--- src/rtl/display_page_sequencer.sv ---
// Drives one of PAGES digit pages onto the scan-driver bus, chosen either by
// direct select or by timed auto-rotation that skips disabled pages.
module display_page_sequencer #(
  parameter int unsigned          PAGES      = 4,
  parameter int unsigned          DIGITS     = 4,
  parameter int unsigned          DIGIT_W    = 4,
  parameter int unsigned          DWELL      = 5,
  parameter logic [DIGIT_W-1:0]   BLANK_CODE = 4'hF,
  localparam int unsigned         PW         = $clog2(PAGES),
  localparam int unsigned         DW         = DIGITS * DIGIT_W
) (
  input  logic                clk,
  input  logic                rst,
  input  logic                tick,
  input  logic                auto_mode,
  input  logic                hold,
  input  logic [PW-1:0]       sel_page,
  input  logic [PAGES-1:0]    page_en,
  input  logic [PAGES-1:0]    blink_mask,
  input  logic [PAGES*DW-1:0] page_data,
  output logic [DW-1:0]       out_digits,
  output logic [PW-1:0]       page_idx,
  output logic                page_changed,
  output logic                all_off
);

  localparam int unsigned     DCW        = (DWELL > 1) ? $clog2(DWELL) : 1;
  localparam logic [DCW-1:0]  DWELL_LAST = DCW'(DWELL - 1);
  localparam logic [PW:0]     PAGES_W    = (PW + 1)'(PAGES);
  localparam logic [DW-1:0]   BLANK_ALL  = {DIGITS{BLANK_CODE}};

  typedef enum logic [1:0] {
    S_MANUAL,
    S_DWELL,
    S_SEEK
  } state_t;

  state_t          state, state_n;
  logic [DCW-1:0]  dwell_cnt, dwell_n;
  logic [PW-1:0]   cand, cand_n;
  logic [PW-1:0]   idx_n;
  logic            blink_phase, blink_n;
  logic            all_off_n;
  logic [DW-1:0]   out_n;

  function automatic logic [PW-1:0] next_page(input logic [PW-1:0] p);
    return (p == PW'(PAGES - 1)) ? '0 : p + 1'b1;
  endfunction

  always_comb begin
    state_n   = state;
    dwell_n   = dwell_cnt;
    cand_n    = cand;
    idx_n     = page_idx;
    blink_n   = blink_phase ^ tick;
    all_off_n = auto_mode && (page_en == '0);

    if (!auto_mode) begin
      state_n = S_MANUAL;
      if ({1'b0, sel_page} < PAGES_W) idx_n = sel_page;
    end else begin
      case (state)
        S_MANUAL: begin
          state_n = S_DWELL;
          dwell_n = '0;
        end
        S_DWELL: begin
          // With nothing enabled the dwell count is frozen until a page returns.
          if (!all_off_n) begin
            if (!page_en[page_idx]) begin
              state_n = S_SEEK;
              cand_n  = next_page(page_idx);
            end else if (tick && !hold) begin
              if (dwell_cnt == DWELL_LAST) begin
                dwell_n = '0;
                state_n = S_SEEK;
                cand_n  = next_page(page_idx);
              end else begin
                dwell_n = dwell_cnt + 1'b1;
              end
            end
          end
        end
        S_SEEK: begin
          if (all_off_n) begin
            state_n = S_DWELL;
          end else if (page_en[cand]) begin
            idx_n   = cand;
            state_n = S_DWELL;
            dwell_n = '0;
          end else begin
            cand_n = next_page(cand);
          end
        end
        default: state_n = S_MANUAL;
      endcase
    end

    out_n = page_data[idx_n*DW +: DW];
    if (all_off_n || (blink_n && blink_mask[idx_n])) out_n = BLANK_ALL;
  end

  always_ff @(posedge clk) begin
    if (rst) begin
      state        <= S_MANUAL;
      dwell_cnt    <= '0;
      cand         <= '0;
      blink_phase  <= 1'b0;
      page_idx     <= '0;
      out_digits   <= BLANK_ALL;
      page_changed <= 1'b0;
      all_off      <= 1'b0;
    end else begin
      state        <= state_n;
      dwell_cnt    <= dwell_n;
      cand         <= cand_n;
      blink_phase  <= blink_n;
      page_idx     <= idx_n;
      out_digits   <= out_n;
      page_changed <= (idx_n != page_idx);
      all_off      <= all_off_n;
    end
  end

endmodule

--- config.mk ---
export PLATFORM = ihp-sg13g2
export DESIGN_NAME = display_page_sequencer
export DESIGN_NICKNAME = d
export VERILOG_FILES = /design/src/rtl/display_page_sequencer.sv
export SDC_FILE = /design/constraint.sdc
export NUM_CORES = 1
export LEC_CHECK = 0
export BUFFER_PORTS_ARGS = -buffer_cell sg13g2_buf_2
export CORE_ASPECT_RATIO = 1.2
export CORE_UTILIZATION = 35
export DETAILED_ROUTE_END_ITERATION = 12
export PLACE_DENSITY = 0.64
export SYNTH_ARGS = -nofsm -noshare
export SYNTH_HDL_FRONTEND = slang
export SYNTH_SLANG_ARGS = --single-unit
--- constraint.sdc ---
create_clock -name clk -period 1.4 [get_ports clk]
set_clock_uncertainty 0.1 [all_clocks]
set_input_delay 0.07 -clock clk [delete_from_list [all_inputs] [get_ports clk]]
set_output_delay 0.07 -clock clk [all_outputs]
set_load 0.02 [all_outputs]
==> results by group, run 1 <==
Clock network
  – Clock tree buffer depth: 2
  – Clk slew on worst S/H paths: 50 ps
  – Num CTS Buffers: 5
  – TritonCTS clock tree: done
  – # H-tree levels: 2
  – Worst-skew pair later-pin latency: 190 ps
  – Sink Count: 28
  – Root Buffer Master: buf_4

Yosys
  – Synth Flop Type: dfrbpq_1
  – Syn avg cell area: roughly 20 µm²
  – Yosys cell types: 33
  – Most frequent cells after synthesis: dfrbpq_1 (28), mux4_1 (18), nand2_1 (12), nand2b_1 (12)
  – Top-area cell type share of the netlist area: 0.389
  – Syn Inst Count: 180
  – Synth warnings: 1
  – #FFs+latches synth: 28
  – Post-synthesis sequential area ratio: 0.389
  – Leading area contributor after synthesis: dfrbpq_1
  – Cell Area, Synth: 3530 µm²
  – Top-count cell post-synth: dfrbpq_1
  – Ranking of synthesized cells by area: dfrbpq_1 (39%), mux4_1 (19%), nand2b_2 (4.1%), mux2_1 (3.6%), nand2b_1 (3.1%)

Route
  – Via density: 5.17
  – WL final: 8230 µm
  – Post-DRT Antenna Nets: 0
  – WL per Instance: 24.0 µm
  – Drt initial violations: 75
  – DRC viols: 0
  – Drt pass-1 iters: 4
  – DR vias: approximately 1800

Floorplanning
  – Initial Util: 0.366
  – Chip Height: 145 µm
  – Core area: 9650 µm²
  – Die X: between 100 and 150 µm
  – Tap cells: 0
  – # rows: 28
  – Die area: 18400 µm²
  – # IOs: 99

Timing
  – Worst-Margin Slew: 182 ps
  – Final setup fails: 16
  – Max Fclk: 692 MHz
  – Setup ws final: -44.7 ps
  – Relative slew slack: 0.927
  – Max-fanout violation count: 0
  – Crit path time final: 1440 ps
  – Hold Fails Final Rpt: 0
  – Slew Limit Fails: 0
  – RSZ-0062 raised after global routing: true
  – Period utilization: 1.03

Setup path
  – CP endpoint: out_digits[11]
  – CP max-delay cell: dfrbpq_2
  – Top cell family by delay on the critical path: buffers and inverters
  – Crit path launch: state[1]
  – Critical Path Max Stage Delay: 190 ps
  – Reg-to-Reg End: out_digits[11]
  – R2R Setup Slk: -40 ps
  – Cell mode on critical path: buf_2
  – Crit-path max FO: 6
  – CP Depth: 9
  – R2r startpoint: state[1]
  – Buf+Inv Stages, Crit Path: 3
  – CP Class: reg2reg
  – Worst r2r path cells: 9
  – CP Cell Sequence: nor2b_2 -> nand3b_1 -> buf_2 -> mux2_1 -> o21ai_1 -> a221oi_1 -> buf_2 -> buf_8 -> nand2b_1
  – Worst EP required: roughly 1400 ps
  – Worst EP arrival: 1420 ps
  – Worst Setup End Kind: flop
  – CP Launch Type: flop

Placement
  – Placed cell count: 331
  – HPWL Detailed: 7110 µm
  – PortBufs: 98
  – Post-Place Worst Slack: -72.8 ps
  – RD Place Congestion: 0.495

Layout
  – Area occupied by multi-input gates: just under 2000 µm²
  – Share of layout cells above drive strength 1: 0.379
  – Register Area: between 1000 and 1500 µm²
  – Antenna Cells: 0
  – Final Non-Filler Cells: ~340
  – Layout area overhead: 40.4%
  – # fillers: 545
  – Final #Nets: 421

Power and ir drop
  – Max VDD drop: around 3 mV
  – PwrDens: 391 nW/µm²
  – Cell leakage power: approximately 330 nW

Global routing
  – Global-route usage over all layers: 0.0627
  – Largest net degree at the start of global routing: 9
  – Vias in the first global route: 1885
  – Grt total ovfl: 0
  – Initial antenna violation count: 0
  – First-pass GRT wire length: between 10000 and 15000 µm

Min path
  – Worst Hold Class: in2reg
  – Hold_sp: tick

Status
  – Violated checks: negative setup slack
  – Outcome: finished with violations

Job
  – Total of max-cap violations: 0
-- power by group --
group	switching, mW	internal, mW	total, mW
Combinational	0.191	0.288	0.479
Clock	0.170	0.156	0.326
Sequential	0.0164	1.12	1.13
Total	0.377	1.56	1.94
-- cells by family after synthesis --
| logic type | after synthesis | synth area share |
|---|---|---|
| simple gates | 82 | 0.230 |
| flops | 28 | 0.389 |
| mux | 25 | 0.230 |
| compound gates | 23 | 0.0673 |
| buf+inv | 17 | 0.0648 |
| xor+xnor | 4 | 0.0165 |
| other cells | 1 | 0.00206 |
-- layout by cell type (no fill, tap or decap) --
cell           count
a21oi_2            1
dfrbpq_1          27
dfrbpq_2           1
and4_1             4
xor2_1             1
buf_8              7
nor3_1             3
nand2_1           12
or3_1              2
buf_2            104
nand4_1            3
and3_1             2
mux4_1            18
a221oi_1           4
nor2_1            10
buf_4              6
dlygate4sd3_1      1
inv_1              6
buf_1             29
o21ai_1           10
nand3b_1           2
nor2b_2            1
and2_1             5
tiehi             28
nand3_1            5
mux2_1             7
a22oi_1            1
nor4_1             1
xnor2_1            3
or2_1              2
nand2b_2          10
nand2b_1          12
a21oi_1            7
nor2b_1            8
-- per-layer routing --
| metal | vias up | global-route usage | wire length [µm] |
|---|---|---|---|
| Metal1 | 992 | - | - |
| Metal3 | 21 | 0.0852 | 3110 |
| Metal2 | 761 | 0.175 | 5010 |
| Metal4 | 0 | 0 | 109 |
| Metal5 | - | 0 | 0 |
-- cell type report --
cell class                      count  share of cell area
Clock buffer                        8              0.0190
Tie cell                           28              0.0410
Multi-Input combinational cell    134               0.388
Timing Repair Buffer              139               0.268
Inverter                            6             0.00659
Sequential cell                    28               0.277
-- sequential cells by signal (all words and copies together) (netlist names) --
signal        flops
out_digits       16
dwell_cnt         3
cand              2
page_idx          2
state             2
all_off           1
blink_phase       1
page_changed      1
-- per-stage QoR --
stage | utilization | area [µm²] | power (mW) | TNS (ps) | hold slack [ps]
6_report | 0.513 | 4950 | 1.94 | -467 | 47.0
5_1_grt | 0.513 | 4950 | 2.02 | -3220 | 39.7
4_1_cts | 0.513 | 4950 | 1.96 | -940 | 36.0
3_5_place_dp | 0.499 | 4820 | 1.62 | -980 | 137
3_3_place_gp | 0.499 | 4820 | 1.62 | -585 | 133
2_1_floorplan | - | 3730 | 1.44 | -225 | 130
-- tightest hold or removal path, cell delays in order --
cell and delay, ps:
buf_2 70, xnor2_1 130, nor2_1 40
-- how the worst min path moves through the flow --
stage	to	cells past startpoint
after global routing	blink_phase	3
after CTS	blink_phase	3
after global placement	dwell_cnt[0]	2
after floorplan	blink_phase	2
after detailed placement	dwell_cnt[0]	2
final	blink_phase	3
-- what timing repair did --
item	in CTS	in global routing
resized for setup	1	0
hold buffers	1	0
pin swaps	1	4
setup endpoints to repair	16	22
setup buffers	3	0
hold endpoints to repair	2	0
Note: power is estimated with default switching activity, not from simulation.
==> inputs of run 2 (changes only) <==
HOLD_SLACK_MARGIN = 0.05   (was unset)
==> run 2 against run 1 <==
Against the previous run: the flow still finishes with violations (negative setup slack); register-to-register slack is essentially flat; clock-buffer cell count unchanged; combinational power about the same; non-clock buffer count is 1 higher; critical path type unchanged; sequential power hardly changed.
==> results by group, run 2 (synthesis gave the netlist of run 1 again) <==
Global routing
  – Vias in the first global route: 1888 (+0.16%)
  – First-pass GRT wire length: 12800 µm (+0.23%)
  – Grt total ovfl: 0 (unchanged)
  – Global-route usage over all layers: 0.0628 (+0.000111)
  – Initial antenna violation count: 0 (unchanged)
  – Largest net degree at the start of global routing: 9 (unchanged)

Layout
  – Final Cell Area: 4970 µm² (+0.33%)
  – Layout area overhead: 40.8%
  – Antenna Cells: 0 (unchanged)
  – Register Area: 1370 µm² (unchanged)
  – Max reg flops: 16 (unchanged)
  – Final #Nets: 422 (+0.24%)
  – Largest regs: out_digits x16, dwell_cnt x3
  – Highest-count cells in the layout ignoring fill and taps: buf_2 (104), buf_1 (29), tiehi (28)
  – # fillers: 544 (-0.18%)
  – Largest register by flop count: out_digits
  – Share of layout cells above drive strength 1: 0.378 (-0.00110)
  – Commonest non-fill, non-tap cell in the layout: buf_2
  – Area occupied by multi-input gates: 1920 µm² (unchanged)

Power and ir drop
  – Cell leakage power: 327 nW (-0.24%)
  – Total power: 1.94 mW (about the same)
  – Max VDD drop: 3.03 mV (about the same)
  – PwrDens: 390 nW/µm² (-0.25%)

Setup path
  – R2R Setup Slk: -40 ps (about the same)
  – CP Class: reg2reg
  – Worst EP arrival: 1420 ps (about the same)
  – Worst Setup End Kind: flop
  – Worst r2r path cells: 9 (unchanged)
  – R2r startpoint: state[1]
  – Reg-to-Reg End: out_digits[11]
  – Crit-path max FO: 6 (unchanged)
  – Worst EP required: 1380 ps (about the same)
  – CP Launch Type: flop

Timing
  – Worst-Margin Slew: 181 ps (-1.24 ps)
  – Max Fclk: 692 MHz (about the same)
  – Period utilization: 1.03 (about the same)
  – Relative slew slack: 0.928 (about the same)
  – RSZ-0062 raised after global routing: true
  – Max-fanout violation count: 0 (unchanged)
  – Slew Limit Fails: 0 (unchanged)
  – Final setup fails: 16 (unchanged)
  – Crit path time final: 1440 ps (+0.175 ps)
  – Hold Fails Final Rpt: 0 (unchanged)
  – Setup ws final: -44.9 ps (-0.175 ps)
  – Min Hold Slack: 91.5 ps (+44.6 ps)

Clock network
  – # H-tree levels: 2 (unchanged)
  – Clock tree buffer depth: 2 (unchanged)
  – Sink Count: 28 (unchanged)
  – Root Buffer Master: buf_4
  – Clk slew on worst S/H paths: 50 ps (about the same)
  – Worst-skew pair later-pin latency: 190 ps (about the same)
  – TritonCTS clock tree: done
  – Num CTS Buffers: 5 (unchanged)

Min path
  – Worst Hold Class: in2reg
  – Hold_sp: page_data[60]
  – Hold endpoint: out_digits[12]
  – Cells on Worst Hold Path: 3 (unchanged)

Route
  – WL Metal2: 5020 µm (+0.20%)
  – Via density: 5.14 (-0.63%)
  – DR vias: 1768 (-0.34%)
  – WL Metal3: 3090 µm (-0.71%)
  – DR WL Metal4: 110 µm (+0.92%)
  – DRC viols: 0 (unchanged)
  – WL final: 8220 µm (-0.13%)
  – Drt pass-1 iters: 4 (unchanged)
  – Drt initial violations: 69 (-8.0%)
  – WL per Instance: 23.9 µm (-0.42%)
  – Post-DRT Antenna Nets: 0 (unchanged)

Placement
  – Placed inst area: 4820 µm² (unchanged)
  – PortBufs: 98 (unchanged)
  – HPWL Detailed: 7110 µm (unchanged)
  – Post-Place Worst Slack: -72.8 ps (unchanged)
  – RD Place Congestion: 0.495 (unchanged)

Status
  – Outcome: finished with violations
  – Violated checks: negative setup slack

Floorplanning
  – Chip Height: 145 µm (unchanged)
  – Initial Util: 0.366 (unchanged)
  – Tap cells: 0 (unchanged)
  – Core area: 9650 µm² (unchanged)
  – # rows: 28 (unchanged)
  – # IOs: 99 (unchanged)
  – Die X: 127 µm (unchanged)
  – Die area: 18400 µm² (unchanged)

Job
  – Total of max-cap violations: 0 (unchanged)
-- run 2: changes by cell type in the layout (fill, tap and decap cells not counted) --
cell,previous run,this run
dlygate4sd3_1,1,2
-- run 2: worst max path at each step --
stage | cells after the start | to | start
CTS | 9 | out_digits[11] | state[1]
global placement | 9 | out_digits[11] | state[1]
finish | 9 | out_digits[11] | state[1]
global route | 9 | out_digits[9] | state[1]
floorplan | 9 | out_digits[0] | state[1]
detailed placement | 8 | out_digits[11] | cand[1]
-- run 2: power breakdown --
part           internal [mW]  total, mW  switching, mW
logic                  0.289      0.481          0.191
clock network          0.156      0.326          0.169
registers               1.12       1.13         0.0163
total                   1.56       1.94          0.377
-- run 2: metrics by stage --
| stage | instances | util | TNS, ps |
|---|---|---|---|
| 3_3_place_gp | 331 | 0.499 | -585 |
| 3_5_place_dp | 331 | 0.499 | -980 |
| 5_1_grt | 344 | 0.515 | -3220 |
| 6_report | 344 | 0.515 | -471 |
| 2_1_floorplan | 207 | - | -225 |
| 4_1_cts | 344 | 0.515 | -940 |
-- run 2: critical path: stages, from the launching register on --
cell and delay (ps):
dfrbpq_2 190, nor2b_2 130, nand3b_1 140, buf_2 130
mux2_1 140, o21ai_1 60, a221oi_1 150, buf_2 150
buf_8 100, nand2b_1 50
-- run 2: cell type report --
| class | count | area share |
|---|---|---|
| flip-flops and latches | 28 | 0.276 |
| multi-input cells | 134 | 0.387 |
| inverters | 6 | 0.00657 |
| tie cells | 28 | 0.0409 |
| clock buffers | 8 | 0.0190 |
| repair buffers | 140 | 0.271 |
-- run 2: routing by layer --
metal,GRT usage,vias up,share of wire
Metal5,0,-,0
Metal4,0,0,0.013
Metal3,0.0854,20,0.38
Metal2,0.175,754,0.61
Metal1,-,994,-
-- run 2: repair_timing --
item | CTS | global route
hold buffers | 2 | 0
endpoints found under the setup margin | 16 | 22
setup buffers | 3 | 0
resized for setup | 1 | 0
hold endpoints to repair | 3 | 0
pin swaps | 1 | 4
==> inputs of run 3 (changes only) <==
PLACE_DENSITY = 0.61   (was 0.64)
REMOVE_ABC_BUFFERS = 1   (was unset)
clock period = 1.7 ns   (was 1.4 ns; I/O delays follow)
==> run 3 against run 2 <==
Against the previous run: sequential cell count unchanged; power shrank 20%; design area is 3.3% lower; largest cell class unchanged; maximum frequency is 10% lower; worst hold slack improved by 20 ps; critical path depth is 1 lower; clock-buffer cell count fell by 3; sequential share of layout area increased by 1.0 points; first-iteration DRC count rose by 65%; the flow now finishes without violations; largest power group unchanged; setup slack better by 130 ps; utilization shrank 1.7 points.
==> results by group, run 3 (synthesis gave the netlist of run 1 again) <==
Status
  – Outcome: finished, final reports clean

Route
  – DR WL Metal4: 171 µm (+55%)
  – WL Metal3: 3140 µm (+1.7%)
  – WL final: 8500 µm (+3.4%)
  – Top Metal Used: Metal4
  – WL per Instance: 25.7 µm (+7.5%)
  – Drt initial violations: 114 (+65%)
  – Drt pass-1 iters: 4 (unchanged)
  – WL Metal2: 5190 µm (+3.4%)
  – Post-DRT Antenna Nets: 0 (unchanged)
  – Via density: 5.43 (+5.7%)
  – DR vias: 1798 (+1.7%)
  – DRC viols: 0 (unchanged)

Global routing
  – Initial antenna violation count: 0 (unchanged)
  – First-pass GRT wire length: 12800 µm (+0.45%)
  – Largest net degree at the start of global routing: 9 (unchanged)
  – Vias in the first global route: 1898 (+0.53%)
  – Grt total ovfl: 0 (unchanged)
  – Global-route usage over all layers: 0.0634 (+0.000664)

Setup path
  – R2r startpoint: cand[1]
  – Crit path launch: cand[1]
  – Critical Path Max Stage Delay: 290 ps (+100 ps)
  – Worst EP arrival: 1600 ps (+180 ps)
  – CP endpoint: out_digits[1]
  – R2R Setup Slk: 90 ps (+130 ps)
  – Worst EP required: 1690 ps (+310 ps)
  – CP Cell Sequence: mux2_1 -> nand3b_1 -> buf_1 -> a22oi_1 -> a21oi_2 -> buf_2 -> mux4_1 -> nand2b_2
  – Crit-path max FO: 8 (+2)
  – CP Launch Type: flop
  – Worst Setup End Kind: flop
  – CP Class: reg2reg
  – Reg-to-Reg End: out_digits[1]
  – CP max-delay cell: mux4_1
  – Worst r2r path cells: 8 (-1)

Power and ir drop
  – Max VDD drop: 2.33 mV (-23%)
  – Total power: 1.56 mW (-20%)
  – Cell leakage power: 326 nW (about the same)
  – PwrDens: 325 nW/µm² (-17%)

Timing
  – Relative slew slack: 0.895 (-0.0328)
  – Setup ws final: 88.8 ps (+134 ps)
  – TNS Setup: 0 ps (+471 ps)
  – RSZ-0062 raised after global routing: false
  – Max-fanout violation count: 0 (unchanged)
  – Final setup fails: 0 (-16)
  – Worst-Margin Slew: 263 ps (+82.2 ps)
  – Slew Limit Fails: 0 (unchanged)
  – Crit path time final: 1610 ps (+166 ps)
  – Max Fclk: 621 MHz (-10%)
  – Hold Fails Final Rpt: 0 (unchanged)
  – Period utilization: 0.948 (-0.0843)

Clock network
  – Sink Count: 28 (unchanged)
  – Worst-skew pair later-pin latency: 200 ps (about the same)
  – Root Buffer Master: buf_4
  – Clock tree buffer depth: 2 (unchanged)
  – Clk slew on worst S/H paths: 60 ps (about the same)
  – TritonCTS clock tree: done
  – Num CTS Buffers: 5 (unchanged)
  – # H-tree levels: 2 (unchanged)

Layout
  – Largest register by flop count: out_digits
  – Util after Layout: 0.498 (-0.0171)
  – Share of layout cells above drive strength 1: 0.381 (+0.00276)
  – Layout area overhead: 36.1%
  – Highest-count cells in the layout ignoring fill and taps: buf_2 (102), tiehi (28), dfrbpq_1 (25)
  – Commonest non-fill, non-tap cell in the layout: buf_2
  – Final Non-Filler Cells: 331 (-3.8%)
  – Largest regs: out_digits x16, dwell_cnt x3
  – Final #Nets: 412 (-2.4%)
  – Antenna Cells: 0 (unchanged)
  – Max reg flops: 16 (unchanged)

Min path
  – Worst Hold Class: in2reg

Floorplanning
  – Initial Util: 0.366 (unchanged)
  – Die X: 127 µm (unchanged)
  – # rows: 28 (unchanged)
  – Core area: 9650 µm² (unchanged)
  – Die area: 18400 µm² (unchanged)
  – Chip Height: 145 µm (unchanged)
  – Tap cells: 0 (unchanged)
  – # IOs: 99 (unchanged)

Placement
  – RD Place Congestion: 0.526 (+6.2%)
  – HPWL Detailed: 7170 µm (+0.97%)
  – Post-Place Worst Slack: 52.7 ps (+125 ps)
  – Placed cell count: 315 (-4.8%)
  – PortBufs: 98 (unchanged)

Job
  – Total of max-cap violations: 0 (unchanged)
-- run 3: changes by cell type in the layout (fill, tap and decap cells not counted), sizes merged --
cell	previous run	this run
buf	146	133
-- run 3: critical path, delay by kind of cell (launching register included) --
| kind | cells | cell delay [ps] |
|---|---|---|
| buffers and inverters | 2 | 310 |
| and+or+nand+nor | 2 | 160 |
| muxes | 2 | 470 |
| AOI/OAI and AO/OA | 2 | 210 |
| DFF | 1 | 230 |
-- run 3: metrics by stage --
step / hold WS [ps] / cell area [µm²]
global route: 102 / 4800
detailed placement: 180 / 4620
finish: 112 / 4800
global placement: 176 / 4620
CTS: 105 / 4730
floorplan: 37.7 / 3530
-- run 3: timing repair --
item	in CTS	in global routing
setup buffers	0	9
endpoints found under the hold margin	4	0
gates resized for setup	0	5
hold buffers	2	0
setup endpoints to repair	0	17
-- run 3: final cells by class --
type                    instances  area, µm²
inverters                       6       32.7
fillers                       597       4850
tie cells                      28        203
flip-flops and latches         28       1380
clock buffers                   5       72.6
multi-input cells             134       1920
repair buffers                130       1200
-- run 3: worst min-delay path by stage --
| stage | from | to | slack, ps | depth (start not counted) |
|---|---|---|---|---|
| 2_1_floorplan | rst | cand[1] | 40 | 1 |
| 3_3_place_gp | rst | page_idx[0] | 180 | 2 |
| 3_5_place_dp | rst | blink_phase | 180 | 2 |
| 4_1_cts | page_data[60] | out_digits[12] | 100 | 3 |
| 5_1_grt | page_data[61] | out_digits[13] | 100 | 3 |
| 6_report | page_data[60] | out_digits[12] | 110 | 3 |
-- run 3: report_power, final --
group	switching (mW)	internal, mW
Combinational	0.155	0.223
Sequential	0.0163	0.920
Clock	0.137	0.109
Total	0.308	1.25
-- run 3: per-layer routing --
| layer | vias up | global-route usage |
|---|---|---|
| Metal1 | 971 | - |
| Metal5 | - | 0 |
| Metal4 | 0 | 0 |
| Metal3 | 30 | 0.0856 |
| Metal2 | 797 | 0.178 |
